[config.mk]
export PLATFORM = ihp-sg13g2
export DESIGN_NAME = uart_rx_packet_ctrl
export DESIGN_NICKNAME = d
export VERILOG_FILES = /design/src/rtl/uart_rx_packet_ctrl.sv
export SDC_FILE = /design/constraint.sdc
export NUM_CORES = 1
export LEC_CHECK = 0
export BUFFER_PORTS_ARGS = -buffer_cell sg13g2_buf_2
export CAP_MARGIN = 0
export CORE_MARGIN = 20
export CORE_UTILIZATION = 53
export CTS_CLUSTER_DIAMETER = 200
export DETAILED_ROUTE_END_ITERATION = 8
export PLACE_DENSITY = 0.78
export SYNTH_ARGS = -nofsm -noshare
export SYNTH_HDL_FRONTEND = slang
export SYNTH_SLANG_ARGS = --single-unit
[constraint.sdc]
create_clock -name i_Clk -period 1.2 [get_ports i_Clk]
set_clock_uncertainty 0.05 [all_clocks]
set_input_delay 0.24 -clock i_Clk [delete_from_list [all_inputs] [get_ports i_Clk]]
set_output_delay 0.24 -clock i_Clk [all_outputs]
set_load 0.01 [all_outputs]
[src/rtl/uart_rx_packet_ctrl.sv]
// Frames UART bytes into SYNC/LEN/payload/checksum packets, streaming payload with index.
// All outputs registered, 1-clock latency from strobe; no backpressure, upstream strobes are always consumed.
module uart_rx_packet_ctrl #(
  parameter logic [7:0] SYNC_BYTE    = 8'hA5,
  parameter int         MAX_LEN      = 16,
  parameter int         TIMEOUT_CLKS = 4340
) (
  input  logic       i_Clk,
  input  logic       i_Rst_L,
  input  logic       i_RX_DV,
  input  logic [7:0] i_RX_Byte,
  output logic       o_Payload_Valid,
  output logic [7:0] o_Payload_Byte,
  output logic [7:0] o_Payload_Index,
  output logic       o_Pkt_Done,
  output logic       o_Pkt_Error,
  output logic [1:0] o_Err_Code,
  output logic       o_Busy,
  output logic [7:0] o_Pkt_Count
);

  localparam logic [1:0] ST_IDLE    = 2'd0;
  localparam logic [1:0] ST_LEN     = 2'd1;
  localparam logic [1:0] ST_PAYLOAD = 2'd2;
  localparam logic [1:0] ST_CHECK   = 2'd3;

  localparam logic [1:0] ERR_NONE    = 2'b00;
  localparam logic [1:0] ERR_LEN     = 2'b01;
  localparam logic [1:0] ERR_CSUM    = 2'b10;
  localparam logic [1:0] ERR_TIMEOUT = 2'b11;

  // The abort decision is taken the cycle the counter would step onto TIMEOUT_CLKS-1,
  // so the error pulse appears TIMEOUT_CLKS-1 clocks after the last accepted byte.
  localparam logic [15:0] TO_TERM = 16'(TIMEOUT_CLKS - 2);
  localparam logic [7:0]  LEN_MAX = 8'(MAX_LEN);

  logic [1:0]  state;
  logic [7:0]  len;
  logic [7:0]  idx;
  logic [7:0]  csum;
  logic [15:0] tcnt;
  logic        timeout;

  // A strobe on the terminal-count cycle suppresses the timeout.
  assign timeout = (state != ST_IDLE) && !i_RX_DV && (tcnt == TO_TERM);

  always_ff @(posedge i_Clk or negedge i_Rst_L) begin
    if (!i_Rst_L) begin
      state           <= ST_IDLE;
      len             <= 8'd0;
      idx             <= 8'd0;
      csum            <= 8'd0;
      tcnt            <= 16'd0;
      o_Payload_Valid <= 1'b0;
      o_Payload_Byte  <= 8'd0;
      o_Payload_Index <= 8'd0;
      o_Pkt_Done      <= 1'b0;
      o_Pkt_Error     <= 1'b0;
      o_Err_Code      <= ERR_NONE;
      o_Busy          <= 1'b0;
      o_Pkt_Count     <= 8'd0;
    end else begin
      o_Payload_Valid <= 1'b0;
      o_Pkt_Done      <= 1'b0;
      o_Pkt_Error     <= 1'b0;
      tcnt            <= (state == ST_IDLE || i_RX_DV) ? 16'd0 : tcnt + 16'd1;

      if (timeout) begin
        o_Pkt_Error <= 1'b1;
        o_Err_Code  <= ERR_TIMEOUT;
        o_Busy      <= 1'b0;
        state       <= ST_IDLE;
        tcnt        <= 16'd0;
      end else if (i_RX_DV) begin
        case (state)
          ST_IDLE: begin
            if (i_RX_Byte == SYNC_BYTE) begin
              state  <= ST_LEN;
              o_Busy <= 1'b1;
            end
          end
          ST_LEN: begin
            len  <= i_RX_Byte;
            csum <= i_RX_Byte;
            idx  <= 8'd0;
            if (i_RX_Byte == 8'd0 || i_RX_Byte > LEN_MAX) begin
              o_Pkt_Error <= 1'b1;
              o_Err_Code  <= ERR_LEN;
              o_Busy      <= 1'b0;
              state       <= ST_IDLE;
            end else begin
              state <= ST_PAYLOAD;
            end
          end
          ST_PAYLOAD: begin
            o_Payload_Valid <= 1'b1;
            o_Payload_Byte  <= i_RX_Byte;
            o_Payload_Index <= idx;
            csum            <= csum ^ i_RX_Byte;
            idx             <= idx + 8'd1;
            if (idx == len - 8'd1) begin
              state <= ST_CHECK;
            end
          end
          ST_CHECK: begin
            if (i_RX_Byte == csum) begin
              o_Pkt_Done  <= 1'b1;
              o_Err_Code  <= ERR_NONE;
              o_Pkt_Count <= o_Pkt_Count + 8'd1;
            end else begin
              o_Pkt_Error <= 1'b1;
              o_Err_Code  <= ERR_CSUM;
            end
            o_Busy <= 1'b0;
            state  <= ST_IDLE;
          end
        endcase
      end
    end
  end

endmodule

==> results of run 1 <==
flip-flops by register name, indices dropped and copies added, names as in the netlist, 8 cells and up:
register / count
tcnt: 16
csum: 8
idx: 8
len: 8
o_Payload_Byte: 8
o_Payload_Index: 8
o_Pkt_Count: 8
stage by stage:
step / hold WS [ns] / setup slack (ns) / TNS (ns)
2_1_floorplan: 0.2356 / 0.005796 / 0
3_3_place_gp: 0.2259 / -0.09941 / -1.003
3_5_place_dp: 0.2354 / -0.1299 / -1.198
4_1_cts: 0.07811 / -0.005688 / -0.006438
5_1_grt: 0.05962 / -0.09911 / -0.3385
6_report: 0.09223 / 0.01082 / 0
worst max-delay path by stage:
stage / endpoint / slack (ns) / depth (start not counted)
4_1_cts: o_Pkt_Count[2]$_DFFE_PN0P_ / -0.006 / 7
6_report: o_Pkt_Count[2]$_DFFE_PN0P_ / 0.01 / 6
2_1_floorplan: o_Err_Code[1]$_DFFE_PN0P_ / 0.006 / 6
5_1_grt: o_Pkt_Count[2]$_DFFE_PN0P_ / -0.1 / 6
3_3_place_gp: o_Pkt_Count[4]$_DFFE_PN0P_ / -0.1 / 8
3_5_place_dp: o_Pkt_Count[7]$_DFFE_PN0P_ / -0.13 / 8
Yosys cell counts:
cell type / count
buf_2: 1
nor3_1: 7
xor2_1: 17
nand2b_1: 9
or3_2: 1
inv_1: 13
dfrbpq_1: 72
nor2b_1: 17
xnor2_1: 28
mux2_2: 2
a21oi_1: 15
a221oi_1: 2
nand3_1: 19
nand2_1: 22
nor2_1: 34
buf_8: 3
nand3b_1: 3
nor3_2: 1
a22oi_1: 8
o21ai_1: 30
nor4_1: 4
mux2_1: 23
nand4_1: 11
or2_1: 1
and3_1: 7
and4_1: 1
and2_1: 7
or4_1: 1
a21o_1: 5
buf_1: 13
logic make-up after synthesis:
logic type,count (synthesis),share of synthesized area
and+or+nand+nor,145,0.1921
DFF,72,0.5209
AOI/OAI and AO/OA,60,0.08678
xor gates and xnor gates,45,0.09647
buffers and inverters,30,0.03618
muxes,25,0.06753
power by group through the flow:
stage / Clock, W / Sequential [W] / Combinational, W
finish: 0.00167 / 0.00355 / 0.000516
global route: 0.00181 / 0.00356 / 0.000567
CTS: 0.00170 / 0.00354 / 0.000520
detailed placement: 0 / 0.00358 / 0.000518
global placement: 0 / 0.00357 / 0.000501
floorplan: 0 / 0.00359 / 0.000257
per-layer routing:
metal | track usage | part of all wire | wire length (µm)
Metal2 | 0.1774 | 0.55 | 6356
Metal4 | 0 | 0.016 | 187
Metal3 | 0.1095 | 0.43 | 5024
Metal5 | 0 | 0 | 0
layout make-up:
| cell class | count | area share |
|---|---|---|
| multi-input cells | 275 | 0.3717 |
| repair buffers | 126 | 0.1316 |
| clock buffers | 17 | 0.04816 |
| inverters | 13 | 0.008696 |
| flip-flops and latches | 72 | 0.4346 |
| clock inverters | 8 | 0.005351 |
timing repair:
action                     CTS  global route
setup buffers                1             3
pin swaps                    5             9
resized for setup            0            14
setup endpoints to repair    2            38
==> impl_metrics.ini, run 1 <==
[timing]
drv_fanout = 1
slew_viol_final = 0
grt_setup_unrepaired = yes
finalSetupViolCount = 0
fmax_ghz = 0.8409
finalCritPeriodShare = 0.9910
min_period_ns = 1.189
worstMarginPinSlew_ns = 0.2151
slew_headroom = 0.9142
hold_viol = 0

[power]
switching_share = 0.1701
combPwrFrac = 0.090
power.density_mw_per_mm2 = 704.2
clockPowerShare = 0.291
leakagePower_nw = 311.5
power_w = 0.005730
switchingPower_w = 0.0009745
sequentialPowerShare = 0.619
ir_drop_v = 0.006280
p_int_w = 0.004756

[setup_path]
path_buf_inv = 1
crit_start = csum[6]$_DFFE_PN0P_
end_kind = flop
arrival_ns = 1.35
slowest_stage = dfrbpq_1
cp_top_family = simple AND/OR/NAND/NOR gates
crit_top_cell = xnor2_1
timing.rr.end = o_Pkt_Count[2]$_DFFE_PN0P_
path_cells = xnor2_1 > nand4_1 > nor3_2 > buf_2 > nand3_1 > xnor2_1
startpoint_type = flop
crit_type = reg -> reg
slowest_delay_ns = 0.19
crit_path_max_fanout = 6
ff2ff_path_depth = 6
rrSetupSlack_ns = 0.01
required_ns = 1.36
worstReg2RegStart = csum[6]$_DFFE_PN0P_

[clock_network]
clock-sinks = 72
cts.clk_slew.worst_paths_ns = 0.03
clkLatencyLatePin_ns = 0.33
ctsHoldBuffers = 0
cts_tree = built
cts_root_buf = buf_4
cts_buffers = 17
clk_path_buf_depth = 2
htree_num_levels = 4

[finish]
design_area_mm2 = 0.008138
mostFrequentLayoutCells = dfrbpq_1, buf_1, buf_2
drive_above_1_share = 0.1859
area_growth_pct = 20.18
multi_input_area_mm2 = 0.003025
final_util = 0.6581
regArea_mm2 = 0.003536
stdcell_count = 511
antennaDiodeCount = 0
fin_nets = 516
fillers = 599
mostFrequentLayoutCell = dfrbpq_1

[status]
status = complete, but fails checks
violations = fanout limit

[drt]
vias = 2994
avgRoutedWirePerCell_um = 22.64
drt_iter0_drc = 208
drc = 0
routed_wl_um = 11570
via_per_inst = 5.859
first_pass_iters = 4
ant_nets = 0

[die]
initial_core_util = 0.5476
ios = 41
dieHeight_um = 153.0
core_mm2 = 0.01237
die_x_um = 153.0
die-area_mm2 = 0.02342
rows = 29
tapCellCount = 0

[yosys]
yosysTopAreaCellShare = 0.5209
netlist_instances = 377
synthDistinctLibCells = 30
ys_ff_latch = 72
netlist_area_mm2 = 0.006771
synth_nets = 388
yosys-top-cells-area = dfrbpq_1, mux2_1, xnor2_1, o21ai_1, nor2_1
ys_warn_count = 1
yosysTopAreaCell = dfrbpq_1
synth_area_per_cell_um2 = 17.96
synth-seq-area-share = 0.5209

[min_path]
min_from = i_RX_Byte[0]
holdPathEnd = o_Payload_Byte[0]$_DFFE_PN0P_
holdCritPathClass = in -> reg
min_path_cells = 2

[place]
dp_hpwl_um = 9039
io_buffers = 40
gp_congestion = 0.5166
dp_cells = 485
postPlaceCellArea_mm2 = 0.007650

[global_routing]
gr-total-overflow = 0
antenna_found_initial = 0
grt_pass1_wl_um = 18820
grt_max_degree = 17
grtUsageTotal = 0.06967
grt_pass1_vias = 3099

[run]
maxCapViolCount = 0
No activity file was read; power rests on OpenSTA's default activity.
==> run 2, diff against run 1 <==
- CORE_MARGIN: 20 -> 30
==> run 2 against run 1 <==
Compared with the run above: the flow finishes with violations (fanout limit, setup timing); first-iteration DRC count fell by 43%; core utilization grew 0.40 points; register-to-register slack barely moved; via count grew 4.5%; clock power is essentially flat; final area up 0.18%; die area grew 28%; sequential share of layout area decreased by 0.077 points; critical path type unchanged; largest cell class unchanged; highest routed layer unchanged.
==> impl_metrics.ini, run 2 (synthesized netlist as in run 1, its figures left out) <==
[die]
die_x_um = 173.0
dieHeight_um = 173.0
initial_core_util = 0.5500
ios = 41
rows = 29
core_mm2 = 0.01231
die-area_mm2 = 0.02994
tapCellCount = 0

[setup_path]
rrSetupSlack_ns = -0.002
worstReg2RegStart = csum[7]$_DFFE_PN0P_
end_kind = flop
startpoint_type = flop
timing.rr.end = o_Pkt_Count[5]$_DFFE_PN0P_
crit_path_max_fanout = 5
arrival_ns = 1.36
required_ns = 1.36
ff2ff_path_depth = 7
crit_type = reg -> reg

[timing]
fmax_ghz = 0.8320
drv_fanout = 1
finalWorstSetupSlack_ns = -0.001876
grt_setup_unrepaired = yes
finalSetupViolCount = 1
hold_viol = 0
slew_headroom = 0.9186
worstMarginPinSlew_ns = 0.2041
min_period_ns = 1.202
slew_viol_final = 0
finalCritPeriodShare = 1.002
tns_ns = -0.001876

[clock_network]
ctsHoldBuffers = 0
clk_path_buf_depth = 2
cts.clk_slew.worst_paths_ns = 0.03
cts_tree = built
cts_buffers = 17
clock-sinks = 72
htree_num_levels = 4
cts_root_buf = buf_4
clkLatencyLatePin_ns = 0.33

[min_path]
min_path_cells = 2
holdCritPathClass = in -> reg
holdPathEnd = o_Payload_Byte[1]$_DFFE_PN0P_
min_from = i_RX_Byte[1]

[finish]
antennaDiodeCount = 0
design_area_mm2 = 0.008152
largest_reg_flops = 16
fin_nets = 517
regMostFlops = tcnt
mostFrequentLayoutCell = dfrbpq_1
mostFrequentLayoutCells = dfrbpq_1, buf_1, buf_2
area_growth_pct = 20.39
drive_above_1_share = 0.1816

[run]
maxCapViolCount = 0

[place]
postPlaceCellArea_mm2 = 0.007662
dp_hpwl_um = 9641
io_buffers = 40
gp_congestion = 0.5037

[drt]
via_per_inst = 6.109
first_pass_iters = 4
routed_wl_um = 12430
ant_nets = 0
avgRoutedWirePerCell_um = 24.27
vias = 3128
drc = 0
drt_iter0_drc = 119

[global_routing]
antenna_found_initial = 0
grt_pass1_vias = 3097
grtUsageTotal = 0.05572
grt_max_degree = 17
grt_pass1_wl_um = 19760
gr-total-overflow = 0

[power]
ir_drop_v = 0.007270
leakagePower_nw = 313.0
power.density_mw_per_mm2 = 703.9

[status]
violations = fanout limit, setup timing
status = complete, but fails checks
-- run 2: cell types whose count changed in the layout (fill, tap and decap cells not counted), sizes merged --
cell	change
buf	+1
-- run 2: critical path, stage by stage (launching register included) --
cell      delay [ns]
dfrbpq_2        0.19
xnor2_1         0.11
nand4_1         0.19
nor3_2          0.16
buf_2           0.13
buf_1           0.09
nand2_1         0.07
xnor2_1         0.09
-- run 2: metal layers --
layer | wire length (µm) | global-route usage | up-vias
Metal5 | 0 | 0 | -
Metal3 | 5088 | 0.08242 | 89
Metal2 | 6952 | 0.1477 | 1418
Metal1 | - | - | 1621
Metal4 | 386 | 0 | 0
-- run 2: worst max-delay path by stage --
stage,from,endpoint,slack [ns],depth (start not counted)
after floorplan,i_RX_Byte[3],o_Err_Code[1]$_DFFE_PN0P_,0.006,6
after global placement,i_RX_Byte[0],o_Pkt_Count[7]$_DFFE_PN0P_,-0.12,7
after detailed placement,i_RX_Byte[2],state[0]$_DFFE_PN0P_,-0.13,7
after CTS,tcnt[3]$_DFF_PN0_,tcnt[13]$_DFF_PN0_,0.01,5
after global routing,csum[7]$_DFFE_PN0P_,o_Pkt_Count[5]$_DFFE_PN0P_,-0.09,7
final,csum[7]$_DFFE_PN0P_,o_Pkt_Count[5]$_DFFE_PN0P_,-0.002,7
-- run 2: stage by stage --
| step | hold slack (ns) | worst slack, ns | cells | total power [W] | utilization |
|---|---|---|---|---|---|
| floorplan | 0.2356 | 0.005796 | 377 | 0.003844 | - |
| global placement | 0.2272 | -0.1169 | 484 | 0.004072 | 0.6223 |
| detailed placement | 0.2255 | -0.1259 | 484 | 0.004095 | 0.6223 |
| CTS | 0.07583 | 0.01045 | 509 | 0.005772 | 0.6577 |
| global route | 0.07689 | -0.08749 | 512 | 0.005920 | 0.6621 |
| finish | 0.09005 | -0.001876 | 512 | 0.005739 | 0.6621 |
-- run 2: timing repair --
action,CTS,global route
setup buffers,0,3
gates resized for setup,0,11
setup endpoints to repair,0,15
-- run 2: power breakdown --
group / switching (W) / internal [W] / total, W
clock: 0.000650 / 0.00102 / 0.00167
sequential: 0.0000740 / 0.00347 / 0.00354
combinational: 0.000259 / 0.000264 / 0.000523
total: 0.000984 / 0.00475 / 0.00574
-- run 2: final cells by class --
class,instances,area (µm²)
clock inverter,8,43.55
inverter,13,70.76
clock buffer,17,391.9
multi-input combinational,275,3010
sequential,72,3536
timing repair buffer,127,1100
fill,587,4160
==> run 3, diff against run 2 <==
--- a/constraint.sdc
+++ b/constraint.sdc
@@ -4,2 +4,2 @@
 set_output_delay 0.24 -clock i_Clk [all_outputs]
-set_load 0.01 [all_outputs]
+set_load 0.1 [all_outputs]
==> run 3 against run 2 <==
Compared with the run above: the flow finishes with violations (fanout limit); flip-flop and latch count did not move; routed wire length up 5.4%; core utilization grew 1.1 points; largest power group unchanged; sequential share of layout area shrank 0.72 points; combinational power is 63% higher; fmax grew 2.6%; largest cell class unchanged; final area grew 1.7%.
==> impl_metrics.ini, run 3 (synthesized netlist as in run 1, its figures left out) <==
[timing]
slew_viol_final = 0
finalCritPeriodShare = 0.9762
grt_setup_unrepaired = yes
worstMarginPinSlew_ns = 0.2276
drv_fanout = 1
finalSetupViolCount = 0
finalWorstSetupSlack_ns = 0.02853
min_period_ns = 1.171
hold_viol = 0
slew_headroom = 0.9092
tns_ns = 0
fmax_ghz = 0.8536

[place]
gp_congestion = 0.5015
io_buffers = 40
dp_hpwl_um = 9928
postPlaceCellArea_mm2 = 0.007713
pre_cts_slack_ns = -0.1366

[die]
ios = 41
die-area_mm2 = 0.02994
die_x_um = 173.0
tapCellCount = 0
dieHeight_um = 173.0
initial_core_util = 0.5500
rows = 29
core_mm2 = 0.01231

[drt]
routed_wl_um = 13100
wl_metal2_um = 7210
drt_iter0_drc = 160
via_per_inst = 6.064
drc = 0
wl_metal3_um = 5282
ant_nets = 0
first_pass_iters = 4
wl_metal4_um = 589
vias = 3202
avgRoutedWirePerCell_um = 24.80

[setup_path]
arrival_ns = 1.33
crit_path_max_fanout = 8
timing.rr.end = tcnt[11]$_DFF_PN0_
cp_top_family = simple AND/OR/NAND/NOR gates
required_ns = 1.36
worstReg2RegStart = tcnt[3]$_DFF_PN0_
startpoint_type = flop
crit_start = tcnt[3]$_DFF_PN0_
path_cells = and4_1 > and3_1 > nand4_1 > xor2_1 > nor2_1
path_buf_inv = 0
rrSetupSlack_ns = 0.03
slowest_delay_ns = 0.22
crit_type = reg -> reg
slowest_stage = dfrbpq_1
ff2ff_path_depth = 5
end_kind = flop

[finish]
final_util = 0.6736
design_area_mm2 = 0.008294
antennaDiodeCount = 0
fillers = 586
fin_nets = 526
regMostFlops = tcnt
area_growth_pct = 22.48
mostFrequentLayoutCell = buf_1
mostFrequentLayoutCells = buf_1, dfrbpq_1, buf_2
drive_above_1_share = 0.1780
largest_reg_flops = 16

[clock_network]
cts_tree = built
clock-sinks = 72
cts.clk_slew.worst_paths_ns = 0.04
clkLatencyLatePin_ns = 0.34
cts_root_buf = buf_4
clk_path_buf_depth = 2
ctsHoldBuffers = 0
htree_num_levels = 4
cts_buffers = 17

[global_routing]
grt_pass1_vias = 3195
grt_max_degree = 17
grt_pass1_wl_um = 20450
gr-total-overflow = 0
antenna_found_initial = 0
grtUsageTotal = 0.05796

[min_path]
holdPathEnd = o_Payload_Byte[1]$_DFFE_PN0P_
min_path_cells = 2
min_from = i_RX_Byte[1]
holdCritPathClass = in -> reg

[power]
leakagePower_nw = 303.5
ir_drop_v = 0.01051
power.density_mw_per_mm2 = 745.5
power_w = 0.006183

[status]
violations = fanout limit
status = complete, but fails checks

[run]
maxCapViolCount = 0
## run 3: where the power goes
group	switching [W]	total, W	internal (W)
registers	0.0000810	0.00355	0.00347
logic	0.000583	0.000853	0.000270
clock network	0.000692	0.00178	0.00109
## run 3: metal layers
| layer | GRT usage | vias up | share of wire |
|---|---|---|---|
| Metal5 | 0 | - | 0.0011 |
| Metal4 | 0.001746 | 4 | 0.045 |
| Metal3 | 0.08424 | 113 | 0.40 |
| Metal2 | 0.1538 | 1432 | 0.55 |
| Metal1 | - | 1653 | - |
## run 3: final cells by class
| cell class | count | area, µm² | area share |
|---|---|---|---|
| multi-input cells | 275 | 3032 | 0.3656 |
| repair buffers | 136 | 1167 | 0.1407 |
| clock inverters | 8 | 43.55 | 0.005250 |
| flip-flops and latches | 72 | 3538 | 0.4266 |
| inverters | 13 | 70.76 | 0.008532 |
| clock buffers | 24 | 442.7 | 0.05338 |
## run 3: worst max-delay path by stage
stage	endpoint	depth (start not counted)
floorplan	o_Pkt_Count[7]$_DFFE_PN0P_	6
global placement	o_Err_Code[1]$_DFFE_PN0P_	7
detailed placement	o_Pkt_Count[2]$_DFFE_PN0P_	7
CTS	o_Pkt_Count[2]$_DFFE_PN0P_	6
global route	o_Pkt_Count[4]$_DFFE_PN0P_	6
finish	tcnt[11]$_DFF_PN0_	5
## run 3: metrics by stage
step,std cells,hold WS (ns)
floorplan,377,0.2434
global placement,490,0.2225
detailed placement,490,0.2243
CTS,522,0.07570
global route,528,0.06046
finish,528,0.08101
## run 3: repair_timing
item	4_1_cts	5_1_grt
setup endpoints to repair	0	18
setup buffers	0	6
gates resized for setup	0	10
